[config.mk]
export PLATFORM = ihp-sg13g2
export DESIGN_NAME = instr_loader_flat
export DESIGN_NICKNAME = d
export VERILOG_FILES = /design/src/rtl/instr_loader_if.sv /design/src/rtl/instr_loader.sv /design/src/flat_wrapper.sv
export SDC_FILE = /design/constraint.sdc
export NUM_CORES = 1
export LEC_CHECK = 0
export ABC_AREA = 0
export BUFFER_PORTS_ARGS = -buffer_cell sg13g2_buf_4
export CORE_MARGIN = 20
export CORE_UTILIZATION = 58
export CTS_CLUSTER_DIAMETER = 200
export DETAILED_ROUTE_END_ITERATION = 12
export GPL_ROUTABILITY_DRIVEN = 0
export HOLD_SLACK_MARGIN = 0.02
export PLACE_DENSITY = 0.86
export SLEW_MARGIN = 20
export SYNTH_ARGS = -nofsm -noshare
export SYNTH_HDL_FRONTEND = slang
export SYNTH_SLANG_ARGS = --single-unit
[constraint.sdc]
create_clock -name clk_i -period 1.8 [get_ports clk_i]
set_input_delay 0.36 -clock clk_i [delete_from_list [all_inputs] [get_ports clk_i]]
set_output_delay 0.36 -clock clk_i [all_outputs]
set_load 0.02 [all_outputs]
[src/rtl/instr_loader_if.sv]
// Byte-stream and instruction-memory write bus of the boot loader.
// The loader sits on the slave side: it consumes bytes and drives the memory port.
interface instr_loader_if #(
  parameter int unsigned ADDR_W = 10
);
  logic              byte_valid;
  logic [7:0]        byte_data;
  logic              byte_ready;
  logic              imem_we;
  logic [ADDR_W-1:0] imem_addr;
  logic [31:0]       imem_wdata;

  modport master (
    output byte_valid, byte_data,
    input  byte_ready, imem_we, imem_addr, imem_wdata
  );

  modport slave (
    input  byte_valid, byte_data,
    output byte_ready, imem_we, imem_addr, imem_wdata
  );
endinterface

[src/rtl/instr_loader.sv]
// Boot loader: packs a length-prefixed byte stream into 32-bit words, writes them
// to instruction memory, then releases the core from reset.
module instr_loader #(
  parameter int unsigned ADDR_W  = 10,
  parameter int unsigned RST_CYC = 2
) (
  input  logic           clk_i,
  input  logic           rst_ni,
  input  logic           start_i,
  instr_loader_if.slave  bus,
  output logic           core_rst_o,
  output logic           core_en_o,
  output logic           busy_o,
  output logic           done_o,
  output logic           err_o
);

  localparam logic [16:0] Cap    = 17'(2 ** ADDR_W);
  localparam logic [4:0]  RunCap = 5'(RST_CYC + 1);

  typedef enum logic [2:0] {StIdle, StLenLo, StLenHi, StData, StRun, StErr} state_e;

  state_e            state_q, state_d;
  logic [7:0]        lo_q, lo_d;
  logic [ADDR_W:0]   len_q, len_d;
  logic [ADDR_W:0]   widx_q, widx_d;
  logic [1:0]        bidx_q, bidx_d;
  logic [23:0]       word_q, word_d;
  logic [4:0]        cnt_q, cnt_d;
  logic              ready_q, ready_d;
  logic              we_q, we_d;
  logic [ADDR_W-1:0] addr_q, addr_d;
  logic [31:0]       wdata_q, wdata_d;
  logic              core_rst_q, core_rst_d;
  logic              core_en_q, core_en_d;
  logic              busy_q, busy_d;
  logic              done_q, done_d;
  logic              err_q, err_d;
  logic              take;
  logic [15:0]       n_len;

  assign take  = bus.byte_valid & ready_q;
  assign n_len = {bus.byte_data, lo_q};

  always_ff @(posedge clk_i or negedge rst_ni) begin
    if (!rst_ni) begin
      state_q    <= StIdle;
      lo_q       <= '0;
      len_q      <= '0;
      widx_q     <= '0;
      bidx_q     <= '0;
      word_q     <= '0;
      cnt_q      <= '0;
      ready_q    <= 1'b0;
      we_q       <= 1'b0;
      addr_q     <= '0;
      wdata_q    <= '0;
      core_rst_q <= 1'b1;
      core_en_q  <= 1'b0;
      busy_q     <= 1'b0;
      done_q     <= 1'b0;
      err_q      <= 1'b0;
    end else begin
      state_q    <= state_d;
      lo_q       <= lo_d;
      len_q      <= len_d;
      widx_q     <= widx_d;
      bidx_q     <= bidx_d;
      word_q     <= word_d;
      cnt_q      <= cnt_d;
      ready_q    <= ready_d;
      we_q       <= we_d;
      addr_q     <= addr_d;
      wdata_q    <= wdata_d;
      core_rst_q <= core_rst_d;
      core_en_q  <= core_en_d;
      busy_q     <= busy_d;
      done_q     <= done_d;
      err_q      <= err_d;
    end
  end

  always_comb begin
    state_d = state_q;
    lo_d    = lo_q;
    len_d   = len_q;
    widx_d  = widx_q;
    bidx_d  = bidx_q;
    word_d  = word_q;
    we_d    = 1'b0;
    addr_d  = addr_q;
    wdata_d = wdata_q;
    unique case (state_q)
      StIdle, StRun, StErr: begin
        if (start_i) begin
          state_d = StLenLo;
          widx_d  = '0;
          bidx_d  = '0;
        end
      end
      StLenLo: begin
        if (take) begin
          lo_d    = bus.byte_data;
          state_d = StLenHi;
        end
      end
      StLenHi: begin
        if (take) begin
          len_d = n_len[ADDR_W:0];
          if (n_len == 16'd0)             state_d = StRun;
          else if ({1'b0, n_len} > Cap)   state_d = StErr;
          else                            state_d = StData;
        end
      end
      StData: begin
        // All words counted means this is the last strobe cycle.
        if (widx_q == len_q) begin
          state_d = StRun;
        end else if (take) begin
          if (bidx_q == 2'd3) begin
            we_d    = 1'b1;
            addr_d  = widx_q[ADDR_W-1:0];
            wdata_d = {bus.byte_data, word_q};
            widx_d  = widx_q + 1'b1;
            bidx_d  = 2'd0;
          end else begin
            word_d[{bidx_q, 3'b000} +: 8] = bus.byte_data;
            bidx_d = bidx_q + 1'b1;
          end
        end
      end
      default: state_d = StIdle;
    endcase

    // Counts cycles spent in RUN, saturating once the core is released.
    if (state_d != StRun)      cnt_d = '0;
    else if (state_q != StRun) cnt_d = 5'd1;
    else if (cnt_q == RunCap)  cnt_d = cnt_q;
    else                       cnt_d = cnt_q + 5'd1;
  end

  always_comb begin
    ready_d    = (state_d == StLenLo) || (state_d == StLenHi) ||
                 ((state_d == StData) && (widx_d != len_d));
    busy_d     = (state_d == StLenLo) || (state_d == StLenHi) || (state_d == StData);
    done_d     = (state_d == StRun);
    err_d      = (state_d == StErr);
    core_en_d  = done_d && (cnt_d == RunCap);
    core_rst_d = !core_en_d;
  end

  assign bus.byte_ready = ready_q;
  assign bus.imem_we    = we_q;
  assign bus.imem_addr  = addr_q;
  assign bus.imem_wdata = wdata_q;
  assign core_rst_o     = core_rst_q;
  assign core_en_o      = core_en_q;
  assign busy_o         = busy_q;
  assign done_o         = done_q;
  assign err_o          = err_q;

endmodule

[src/flat_wrapper.sv]
// flat-port wrapper written by rule: the top's interface ports become plain ports
module instr_loader_flat 
#(
  parameter int unsigned ADDR_W  = 10,
  parameter int unsigned RST_CYC = 2
)
  (clk_i, rst_ni, start_i, core_rst_o, core_en_o, busy_o, done_o, err_o, bus_byte_valid, bus_byte_data, bus_byte_ready, bus_imem_we, bus_imem_addr, bus_imem_wdata);
  instr_loader_if #(.ADDR_W(ADDR_W)) bus_i ();
  input  logic clk_i;
  input  logic rst_ni;
  input  logic start_i;
  output logic core_rst_o;
  output logic core_en_o;
  output logic busy_o;
  output logic done_o;
  output logic err_o;
  input wire logic [$bits(bus_i.byte_valid)-1:0] bus_byte_valid;
  input wire logic [$bits(bus_i.byte_data)-1:0] bus_byte_data;
  output wire logic [$bits(bus_i.byte_ready)-1:0] bus_byte_ready;
  output wire logic [$bits(bus_i.imem_we)-1:0] bus_imem_we;
  output wire logic [$bits(bus_i.imem_addr)-1:0] bus_imem_addr;
  output wire logic [$bits(bus_i.imem_wdata)-1:0] bus_imem_wdata;
  assign bus_i.byte_valid = bus_byte_valid;
  assign bus_i.byte_data = bus_byte_data;
  assign bus_byte_ready = bus_i.byte_ready;
  assign bus_imem_we = bus_i.imem_we;
  assign bus_imem_addr = bus_i.imem_addr;
  assign bus_imem_wdata = bus_i.imem_wdata;
  instr_loader #(.ADDR_W(ADDR_W), .RST_CYC(RST_CYC)) u_core (.clk_i(clk_i), .rst_ni(rst_ni), .start_i(start_i), .bus(bus_i), .core_rst_o(core_rst_o), .core_en_o(core_en_o), .busy_o(busy_o), .done_o(done_o), .err_o(err_o));
endmodule
==> results_dict.tcl, run 1 <==
set metrics [dict create \
    worstSetupPathType "flop to flop" \
    placedCellCount 522 \
    syn_inst 427 \
    critical_path_peak_fanout 4 \
    maximum_number_of_pins_on_one_net_before_global_route_repair 17 \
    antenna_cells_inserted 0 \
    cts_buffer_depth 3 \
    critical_path.startpoint "u_core.len_q[8]$_DFF_PN0_" \
    finalHoldViolations 0 \
    drt-total-wl_mm 17.9 \
    fp.dieArea_um2 27800 \
    fanout_violations 1 \
    violations "fanout limit" \
    clock_tree.htree_level_count 5 \
    syn_to_final_growth_pct 22.7 \
    synth_largest_area_cell "dfrbpq_1" \
    reg2reg_slack_ns 0.05 \
    drt-vias-per-instance 6.40 \
    detail-route-antenna-nets 0 \
    clk_pin_slew_worst_paths_ns 0.04 \
    power_density_nw_per_um2 689 \
    synth_warnings 1 \
    synthesis.area_per_instance_um2 21.9 \
    yosys.area_share.simple 0.138 \
    yosys-mux-area-fraction 0.159 \
    regToRegEndpoint "u_core.bus.byte_ready$_DFF_PN0_" \
    nWellTaps 0 \
    synthesis.nets 439 \
    timing.clock.skew_ns 0.0160 \
    synthesized_area_fraction_occupied_by_ao_oa_aoi_and_oai_cells 0.0379 \
    timing.max_slew.rel_slack 0.841 \
    ctsRootBufferMaster "buf_4" \
    worst_setup_path_endpoint "u_core.bus.byte_ready$_DFF_PN0_" \
    power_mw 7.89 \
    dp_hpwl_mm 12.7 \
    worstMarginPinSlew_ns 0.398 \
    clock_sinks 113 \
    number_of_global_route_vias_before_repair 3949 \
    post_route_cells_drive_above_1_share 0.225 \
    stdcell_count 601 \
    power_leakage_nw 341 \
    die_y_um 167 \
    port-buffer-count 60 \
    worst-endpoint-arrival_ns 2.05 \
    final_net_count 600 \
    fp-row-count 32 \
    routed-via-count 3847 \
    slew_viol_final 0 \
    detail_route.first_pass.iterations 4 \
    ys_seq_elements 113 \
    maxCapViolCount 0 \
    first_iter_violations 292 \
    holdWs_ns 0.162 \
    fin_util 0.750 \
    netlist.area_leader.share 0.593 \
    dominantRegCellSynth "dfrbpq_1" \
    mostFrequentLayoutCells "112 x dfrbpq_1, 93 x buf_4, 82 x mux2_1" \
    timing.critical_path.from_type "flop" \
    grt.overflow.total 0 \
    layout_min_cycle_time_ns 1.75 \
    end_kind "flop" \
    clock_tree_from_tritoncts "done" \
    vdd.ir_drop.worst_mv 8.31 \
    clk_latency_ns 0.43 \
    finalSetupViolations 0 \
    layout_commonest_cell "dfrbpq_1" \
    required_time_at_the_worst_slack_endpoint_ns 2.09 \
    initial_utilization 0.611 \
    fp.coreArea_um2 15300 \
    synthesis.area_um2 9330 \
    grtUsageTotal 0.0868 \
    cts_inserted_buffers 49 \
    r2r_cells 11 \
    yosysSeqAreaShare 0.593 \
    yosys.area_share.xor_xnor 0.0280 \
    outcome "complete, but fails checks" \
    synth_top_cells_by_area "dfrbpq_1 59%, mux2_1 16%, nand2_1 2.2%, xnor2_1 2.2%, nor2_1 1.7%" \
    yosysUniqueCellTypes 33 \
    hp-class "input pin to flop" \
    grt_antenna_before_repair 0 \
    crit-reg2reg-launch "u_core.len_q[8]$_DFF_PN0_" \
    wl_per_cell_um 29.8 \
    synth_comb_area_leader "multiplexers" \
    grt_first_pass_wirelength_mm 27.8 \
    fmax_ghz 0.571 \
    detail_route.drc_violations 0 \
    fin_crit_sh 0.974 \
    timing.setup.tns_ns 0 \
    horizontal_extent_of_the_die_um 167 \
    floorplan.io_pins 61 \
]
==> routing by layer <==
| layer | routed length (um) | part of all wire | up-vias | track usage |
|---|---|---|---|---|
| Metal4 | 774 | 0.043 | 3 | 0.00290 |
| Metal1 | - | - | 1916 | - |
| Metal3 | 7300 | 0.41 | 138 | 0.130 |
| Metal2 | 9810 | 0.55 | 1790 | 0.226 |
| Metal5 | 21 | 0.0012 | - | 0 |
==> power by group <==
group          switching, mW  internal, mW  total (mW)
Combinational          0.658         0.640        1.30
Clock                  0.799          1.34        2.14
Sequential             0.274          4.18        4.45
Total                   1.73          6.16        7.89
==> sequential cells by signal, summed over array words and instances, names as in the netlist, 2 cells and up <==
signal,count
u_core.lo_q,8
u_core.bus.imem_addr,10
u_core.widx_q,11
u_core.bidx_q,2
u_core.state_q,3
u_core.cnt_q,5
u_core.len_q,11
u_core.bus.imem_wdata,32
u_core.word_q,24
==> final cells by class <==
cell class	instances	area [um2]
flip-flops and latches	113	5540
clock inverters	15	81.6
clock buffers	49	856
repair buffers	137	1480
inverters	13	72.6
fillers	555	3820
multi-input cells	274	3420
==> repair_timing <==
| action | CTS | global route |
|---|---|---|
| pin swaps | 2 | 11 |
| setup endpoints to repair | 1 | 23 |
| resized for setup | 0 | 9 |
| setup buffers | 3 | 12 |
| hold buffers | 0 | 0 |
==> synthesized netlist by cell type (7+ instances only) <==
cell / count
nand3_1: 16
xnor2_1: 14
a21o_1: 7
buf_2: 11
mux2_1: 82
o21ai_1: 15
inv_1: 12
nor3_1: 12
nor4_1: 7
nor2_1: 22
a21oi_1: 7
dfrbpq_1: 113
and2_1: 14
buf_1: 7
nand2_1: 28
or3_1: 7
nand4_1: 11
==> cell families (layout without fill, tap and decap cells) <==
family	after synthesis	in the layout
simple gates	140	140
flops	113	113
mux	82	82
buf+inv	40	214
compound gates	34	34
xor+xnor	18	18
==> how the worst min path moves through the flow <==
stage,from,end,depth (start not counted)
floorplan,u_core.word_q[16]$_DFFE_PN0P_,u_core.word_q[16]$_DFFE_PN0P_,2
global placement,u_core.bus.imem_wdata[24]$_DFFE_PN0P_,u_core.bus.imem_wdata[24]$_DFFE_PN0P_,2
detailed placement,u_core.bus.imem_addr[8]$_DFFE_PN0P_,u_core.bus.imem_addr[8]$_DFFE_PN0P_,2
CTS,bus_byte_data[2],u_core.lo_q[2]$_DFFE_PN0P_,2
global route,bus_byte_data[2],u_core.lo_q[2]$_DFFE_PN0P_,2
finish,bus_byte_data[2],u_core.lo_q[2]$_DFFE_PN0P_,2
==> per-stage QoR <==
stage	worst slack, ns	area, um2
6_report	0.0472	11500
5_1_grt	-0.0389	11500
4_1_cts	0.0108	11300
3_5_place_dp	-0.137	10400
3_3_place_gp	0.00278	10400
2_1_floorplan	0.226	9330
==> worst max-delay path, stage by stage, from the launching register on <==
cell and delay [ns]:
dfrbpq_1 0.20, xnor2_1 0.14, nand4_1 0.13, buf_2 0.12, nor3_2 0.17, buf_1 0.13
buf_1 0.07, o21ai_1 0.08, a221oi_1 0.16, nand4_1 0.18, nor4_2 0.16, a21oi_1 0.09
Power figures use the tool's default switching activity.
==> run 2, diff against run 1 <==
--- a/config.mk
+++ b/config.mk
@@ -8,12 +8,12 @@
 export ABC_AREA = 0
 export BUFFER_PORTS_ARGS = -buffer_cell sg13g2_buf_4
 export CORE_MARGIN = 20
-export CORE_UTILIZATION = 58
+export CORE_UTILIZATION = 55
 export CTS_CLUSTER_DIAMETER = 200
 export DETAILED_ROUTE_END_ITERATION = 12
 export GPL_ROUTABILITY_DRIVEN = 0
 export HOLD_SLACK_MARGIN = 0.02
-export PLACE_DENSITY = 0.86
+export PLACE_DENSITY = 0.82
 export SLEW_MARGIN = 20
 export SYNTH_ARGS = -nofsm -noshare
 export SYNTH_HDL_FRONTEND = slang
==> constraint.sdc (replaced) <==
create_clock -name clk_i -period 1.9 [get_ports clk_i]
set_input_delay 0.38 -clock clk_i [delete_from_list [all_inputs] [get_ports clk_i]]
set_output_delay 0.38 -clock clk_i [all_outputs]
set_load 0.02 [all_outputs]
==> run 2 against run 1 <==
The run still ends with fanout limit unresolved. Combinational power fell by 13%. Die area rose by 4.1%. Utilization fell by 5.7 points. Final area fell by 1.8%. Non-clock buffer count fell by 21. Count of clock-buffer cells in the layout did not move. Clock power fell by 7%.
==> results_dict.tcl, run 2 (synthesis results as in run 1) <==
set metrics [dict create \
    outcome "complete, but fails checks" \
    violations "fanout limit" \
    fp.coreArea_um2 16200 \
    dp_hpwl_mm 12.3 \
    power_leakage_nw 398 \
    r2r_cells 9 \
    fin_crit_sh 0.934 \
    grt_first_pass_wirelength_mm 26.6 \
    horizontal_extent_of_the_die_um 170 \
    grt_use_metal2 0.215 \
    worstHoldStart "bus_byte_data[0]" \
    floorplan.io_pins 61 \
    holdWs_ns 0.174 \
    vdd.ir_drop.worst_mv 7.23 \
    wl_metal2_mm 9.37 \
    timing.clock.skew_ns 0.00956 \
    hp-class "input pin to flop" \
    grt_setup_unrepaired "false" \
    ctsRootBufferMaster "buf_4" \
    crit_path_top_delay_cell "or3_2" \
    grt_busiest_layer "Metal2" \
    grt_use_metal4 0.00143 \
    port-buffer-count 60 \
    worstPathCellList "xnor2_1, nand4_1, or3_2, buf_1, nand4_1, mux2_1, xnor2_1, nor4_1, a21oi_1" \
    largest_register_ffs 32 \
    detail_route.drc_violations 0 \
    nWellTaps 0 \
    timing.critical_path.from_type "flop" \
    syn_to_final_growth_pct 20.5 \
    drt-vias-per-instance 6.25 \
    worstSetupPathType "flop to flop" \
    fp.dieArea_um2 29000 \
    grt_antenna_before_repair 0 \
    routed-via-count 3623 \
    end_kind "flop" \
    final.fill_count 699 \
    layout_commonest_cell "dfrbpq_1" \
    clk_pin_slew_worst_paths_ns 0.04 \
    crit-reg2reg-launch "u_core.widx_q[4]$_DFF_PN0_" \
    final_net_count 579 \
    fanout_violations 1 \
    grt.overflow.total 0 \
    detail-route-antenna-nets 0 \
    placedCellCount 511 \
    stdcell_count 580 \
    first_iter_violations 232 \
    worst_hold_path.num_cells 2 \
    cts_buffer_depth 3 \
    detail_route.first_pass.iterations 4 \
    power_mw 7.34 \
    critical_path_peak_fanout 8 \
    fmax_ghz 0.563 \
    grtUsagemetal3 0.119 \
    die_y_um 170 \
    critical-path-max-stage-delay_ns 0.28 \
    post_route_cells_drive_above_1_share 0.212 \
    worstMarginPinSlew_ns 0.749 \
    cts_hold_repair.buffers 0 \
    postPlaceCellArea_um2 10300 \
    timing.setup.tns_ns 0 \
    number_of_global_route_vias_before_repair 3863 \
    drt-total-wl_mm 16.8 \
    fp-row-count 33 \
    finalHoldViolations 0 \
    reg2reg_slack_ns 0.12 \
    layout_min_cycle_time_ns 1.78 \
    grtUsageTotal 0.0810 \
    worst-endpoint-arrival_ns 2.07 \
    cts_inserted_buffers 49 \
    clk_latency_ns 0.42 \
    regToRegEndpoint "u_core.bus.byte_ready$_DFF_PN0_" \
    min_delay_worst_endpoint "u_core.word_q[8]$_DFFE_PN0P_" \
    finalSetupViolations 0 \
    clock_tree_from_tritoncts "done" \
    maximum_number_of_pins_on_one_net_before_global_route_repair 17 \
    required_time_at_the_worst_slack_endpoint_ns 2.19 \
    route.metal3.wl_mm 6.84 \
    wl_per_cell_um 28.9 \
    clock_tree.htree_level_count 5 \
    initial_utilization 0.575 \
    clock_sinks 113 \
    power_density_nw_per_um2 653 \
    timing.max_slew.rel_slack 0.701 \
    metal4WireLength_um 536 \
    maxCapViolCount 0 \
    mostFrequentLayoutCells "113 x dfrbpq_1, 93 x buf_4, 82 x mux2_1" \
    antenna_cells_inserted 0 \
    design_area_um2 11200 \
    slew_viol_final 0 \
]
## run 2: cell types whose count changed in the layout (fill, tap and decap cells not counted), sizes merged
| cell | before | now |
|---|---|---|
| buf | 186 | 165 |
## run 2: how the worst max path moves through the flow
| stage | startpoint | endpoint | slack, ns | depth (start not counted) |
|---|---|---|---|---|
| 6_report | u_core.widx_q[4]$_DFF_PN0_ | u_core.bus.byte_ready$_DFF_PN0_ | 0.12 | 9 |
| 5_1_grt | u_core.widx_q[8]$_DFF_PN0_ | u_core.bus.byte_ready$_DFF_PN0_ | 0.01 | 9 |
| 4_1_cts | u_core.widx_q[5]$_DFF_PN0_ | u_core.word_q[15]$_DFFE_PN0P_ | 0.12 | 6 |
| 3_5_place_dp | bus_byte_valid | u_core.bus.byte_ready$_DFF_PN0_ | 0.005 | 9 |
| 3_3_place_gp | bus_byte_valid | u_core.bus.byte_ready$_DFF_PN0_ | 0.02 | 9 |
| 2_1_floorplan | bus_byte_valid | u_core.bus.byte_ready$_DFF_PN0_ | 0.31 | 9 |
## run 2: layout make-up
| cell class | count | area [um2] | share of cell area |
|---|---|---|---|
| Sequential cell | 113 | 5540 | 0.492 |
| Multi-Input combinational cell | 274 | 3400 | 0.302 |
| Timing Repair Buffer | 116 | 1300 | 0.116 |
| Clock buffer | 49 | 856 | 0.0761 |
| Clock inverter | 15 | 81.6 | 0.00726 |
| Inverter | 13 | 72.6 | 0.00645 |
## run 2: layer usage
| metal | up-vias | share of wire |
|---|---|---|
| Metal5 | - | 0 |
| Metal4 | 0 | 0.032 |
| Metal3 | 88 | 0.41 |
| Metal2 | 1656 | 0.56 |
| Metal1 | 1879 | - |
## run 2: repair_timing
action | 4_1_cts | 5_1_grt
endpoints found under the setup margin | 0 | 1
gates resized for setup | 0 | 2
setup buffers | 0 | 5
## run 2: stage by stage
stage,utilization,setup WS [ns]
after floorplan,-,0.306
after global placement,0.633,0.0176
after detailed placement,0.633,0.00489
after CTS,0.690,0.120
after global routing,0.693,0.0105
final,0.693,0.125
## run 2: critical path: cells and delay by family (launching register included)
kind / cells / cell delay, ns
mux: 1 / 0.18
simple gates: 4 / 0.75
buf+inv: 1 / 0.14
flops: 1 / 0.25
compound gates: 1 / 0.10
xor+xnor: 2 / 0.22
## run 2: power breakdown
group	switching, mW	internal, mW
Sequential	0.254	3.96
Clock	0.730	1.27
Combinational	0.563	0.565
==> run 3, diff against run 2 <==
--- a/config.mk
+++ b/config.mk
@@ -8,12 +8,12 @@
 export ABC_AREA = 0
 export BUFFER_PORTS_ARGS = -buffer_cell sg13g2_buf_4
 export CORE_MARGIN = 20
-export CORE_UTILIZATION = 55
+export CORE_UTILIZATION = 35
 export CTS_CLUSTER_DIAMETER = 200
 export DETAILED_ROUTE_END_ITERATION = 12
 export GPL_ROUTABILITY_DRIVEN = 0
 export HOLD_SLACK_MARGIN = 0.02
-export PLACE_DENSITY = 0.82
+export PLACE_DENSITY = 0.57
 export SLEW_MARGIN = 20
 export SYNTH_ARGS = -nofsm -noshare
 export SYNTH_HDL_FRONTEND = slang
==> run 3 against run 2 <==
The run still ends with fanout limit unresolved. Non-clock buffer count rose by 4. Wire length is 7.0% higher. Flip-flop and latch count unchanged. Utilization is 23 points lower. Setup slack improved by 0.017 ns. Via count is 0.83% higher. Sequential power about the same. Clock power increased by 75%. Final cell count rose by 0.69%. Critical path type unchanged. Highest routed layer is now Metal5.
==> results_dict.tcl, run 3 (synthesis results as in run 1) <==
set metrics [dict create \
    outcome "complete, but fails checks" \
    violations "fanout limit" \
    initial_utilization 0.361 \
    end_kind "flop" \
    number_of_global_route_vias_before_repair 3878 \
    final_net_count 583 \
    worstSetupPathType "flop to flop" \
    floorplan.io_pins 61 \
    detail_route.first_pass.iterations 4 \
    clock_tree.htree_level_count 5 \
    hp-class "input pin to flop" \
    grt_first_pass_wirelength_mm 27.8 \
    worst-endpoint-arrival_ns 1.99 \
    nWellTaps 0 \
    fanout_violations 1 \
    fp.coreArea_um2 25800 \
    ctsRootBufferMaster "buf_8" \
    finalSetupViolations 0 \
    timing.critical_path.from_type "flop" \
    mostFrequentLayoutCells "113 x dfrbpq_1, 82 x mux2_1, 60 x buf_4" \
    port-buffer-count 60 \
    route.metal3.wl_mm 7.96 \
    slew_viol_final 0 \
    layout_commonest_cell "dfrbpq_1" \
    grt_setup_unrepaired "false" \
    grt.overflow.total 0 \
    detail_route.drc_violations 0 \
    largest_register_ffs 32 \
    drt-vias-per-instance 6.26 \
    required_time_at_the_worst_slack_endpoint_ns 2.13 \
    die_y_um 203 \
    syn_to_final_growth_pct 29.3 \
    fmax_ghz 0.569 \
    timing.clock.skew_ns 0.00505 \
    fin_util 0.467 \
    cts_inserted_buffers 49 \
    timing.setup.tns_ns 0 \
    clock_tree_from_tritoncts "done" \
    clock_sinks 113 \
    horizontal_extent_of_the_die_um 203 \
    fp.dieArea_um2 41300 \
    antenna_cells_inserted 0 \
    vdd.ir_drop.worst_mv 10.2 \
    power_mw 8.86 \
    fin_crit_sh 0.925 \
    holdWs_ns 0.243 \
    critical_path_peak_fanout 7 \
    routed-via-count 3653 \
    dp_hpwl_mm 13.4 \
    maximum_number_of_pins_on_one_net_before_global_route_repair 17 \
    timing.max_slew.rel_slack 0.690 \
    fp-row-count 42 \
    post_route_cells_drive_above_1_share 0.233 \
    grtUsageTotal 0.0592 \
    detail-route-antenna-nets 0 \
    finalHoldViolations 0 \
    power_leakage_nw 957 \
    power_density_nw_per_um2 734 \
    grt_antenna_before_repair 0 \
    clk_pin_slew_worst_paths_ns 0.03 \
    placedCellCount 518 \
    cts_buffer_depth 3 \
    worstMarginPinSlew_ns 0.778 \
    first_iter_violations 180 \
    drt-total-wl_mm 17.9 \
    maxCapViolCount 0 \
    wl_metal2_mm 9.66 \
    metal4WireLength_um 287 \
    stdcell_count 584 \
    layout_min_cycle_time_ns 1.76 \
    clk_latency_ns 0.36 \
    wl_per_cell_um 30.7 \
]
==> run 3: area by class of cell <==
class / instances / area, um2
Clock buffer: 49 / 1500
Clock inverter: 15 / 81.6
Fill cell: 1480 / 13800
Inverter: 13 / 72.6
Multi-Input combinational cell: 274 / 3410
Sequential cell: 113 / 5540
Timing Repair Buffer: 120 / 1460
==> run 3: critical path, cell delays in order (launching register included) <==
cell and delay, ns:
dfrbpq_1 0.24, xnor2_1 0.13, nand4_1 0.22, or3_1 0.23, buf_2 0.13, nand4_1 0.07
mux2_1 0.18, xnor2_1 0.11, nor4_1 0.22, a21oi_1 0.10
==> run 3: worst paths after layout <==
path	start	endpoint	slack, ns	cells past startpoint
min in group asynchronous	rst_ni	u_core.word_q[6]$_DFFE_PN0P_	0.37	2
max reg2reg	u_core.widx_q[4]$_DFF_PN0_	u_core.bus.byte_ready$_DFF_PN0_	0.14	9
min reg2reg	u_core.word_q[16]$_DFFE_PN0P_	u_core.word_q[16]$_DFFE_PN0P_	0.29	2
max	u_core.widx_q[4]$_DFF_PN0_	u_core.bus.byte_ready$_DFF_PN0_	0.14	9
max in group asynchronous	rst_ni	u_core.bus.imem_wdata[20]$_DFFE_PN0P_	1.12	4
min	bus_byte_data[0]	u_core.lo_q[0]$_DFFE_PN0P_	0.24	2
==> run 3: per-layer routing <==
metal,global-route usage,vias to the layer above,share of wire
Metal2,0.146,1700,0.54
Metal3,0.0955,56,0.44
Metal5,0,-,0.00089
Metal4,0.00106,2,0.016
Metal1,-,1895,-
==> run 3: report_power, final <==
part	internal, mW	total [mW]	switching [mW]
Clock	2.51	3.49	0.978
Combinational	0.580	1.15	0.569
Sequential	3.97	4.21	0.246
Total	7.06	8.86	1.79
==> run 3: per-stage QoR <==
step / area, um2 / setup slack [ns]
floorplan: 9330 / 0.306
global route: 12100 / 0.0101
global placement: 10400 / 0.0295
detailed placement: 10400 / -0.00374
CTS: 12000 / 0.114
finish: 12100 / 0.142
==> run 3: repair_timing <==
item | in CTS | in global routing
setup buffers | 0 | 2
endpoints found under the hold margin | 0 | 0
gates resized for setup | 0 | 3
hold buffers | 0 | 0
setup endpoints to repair | 0 | 4
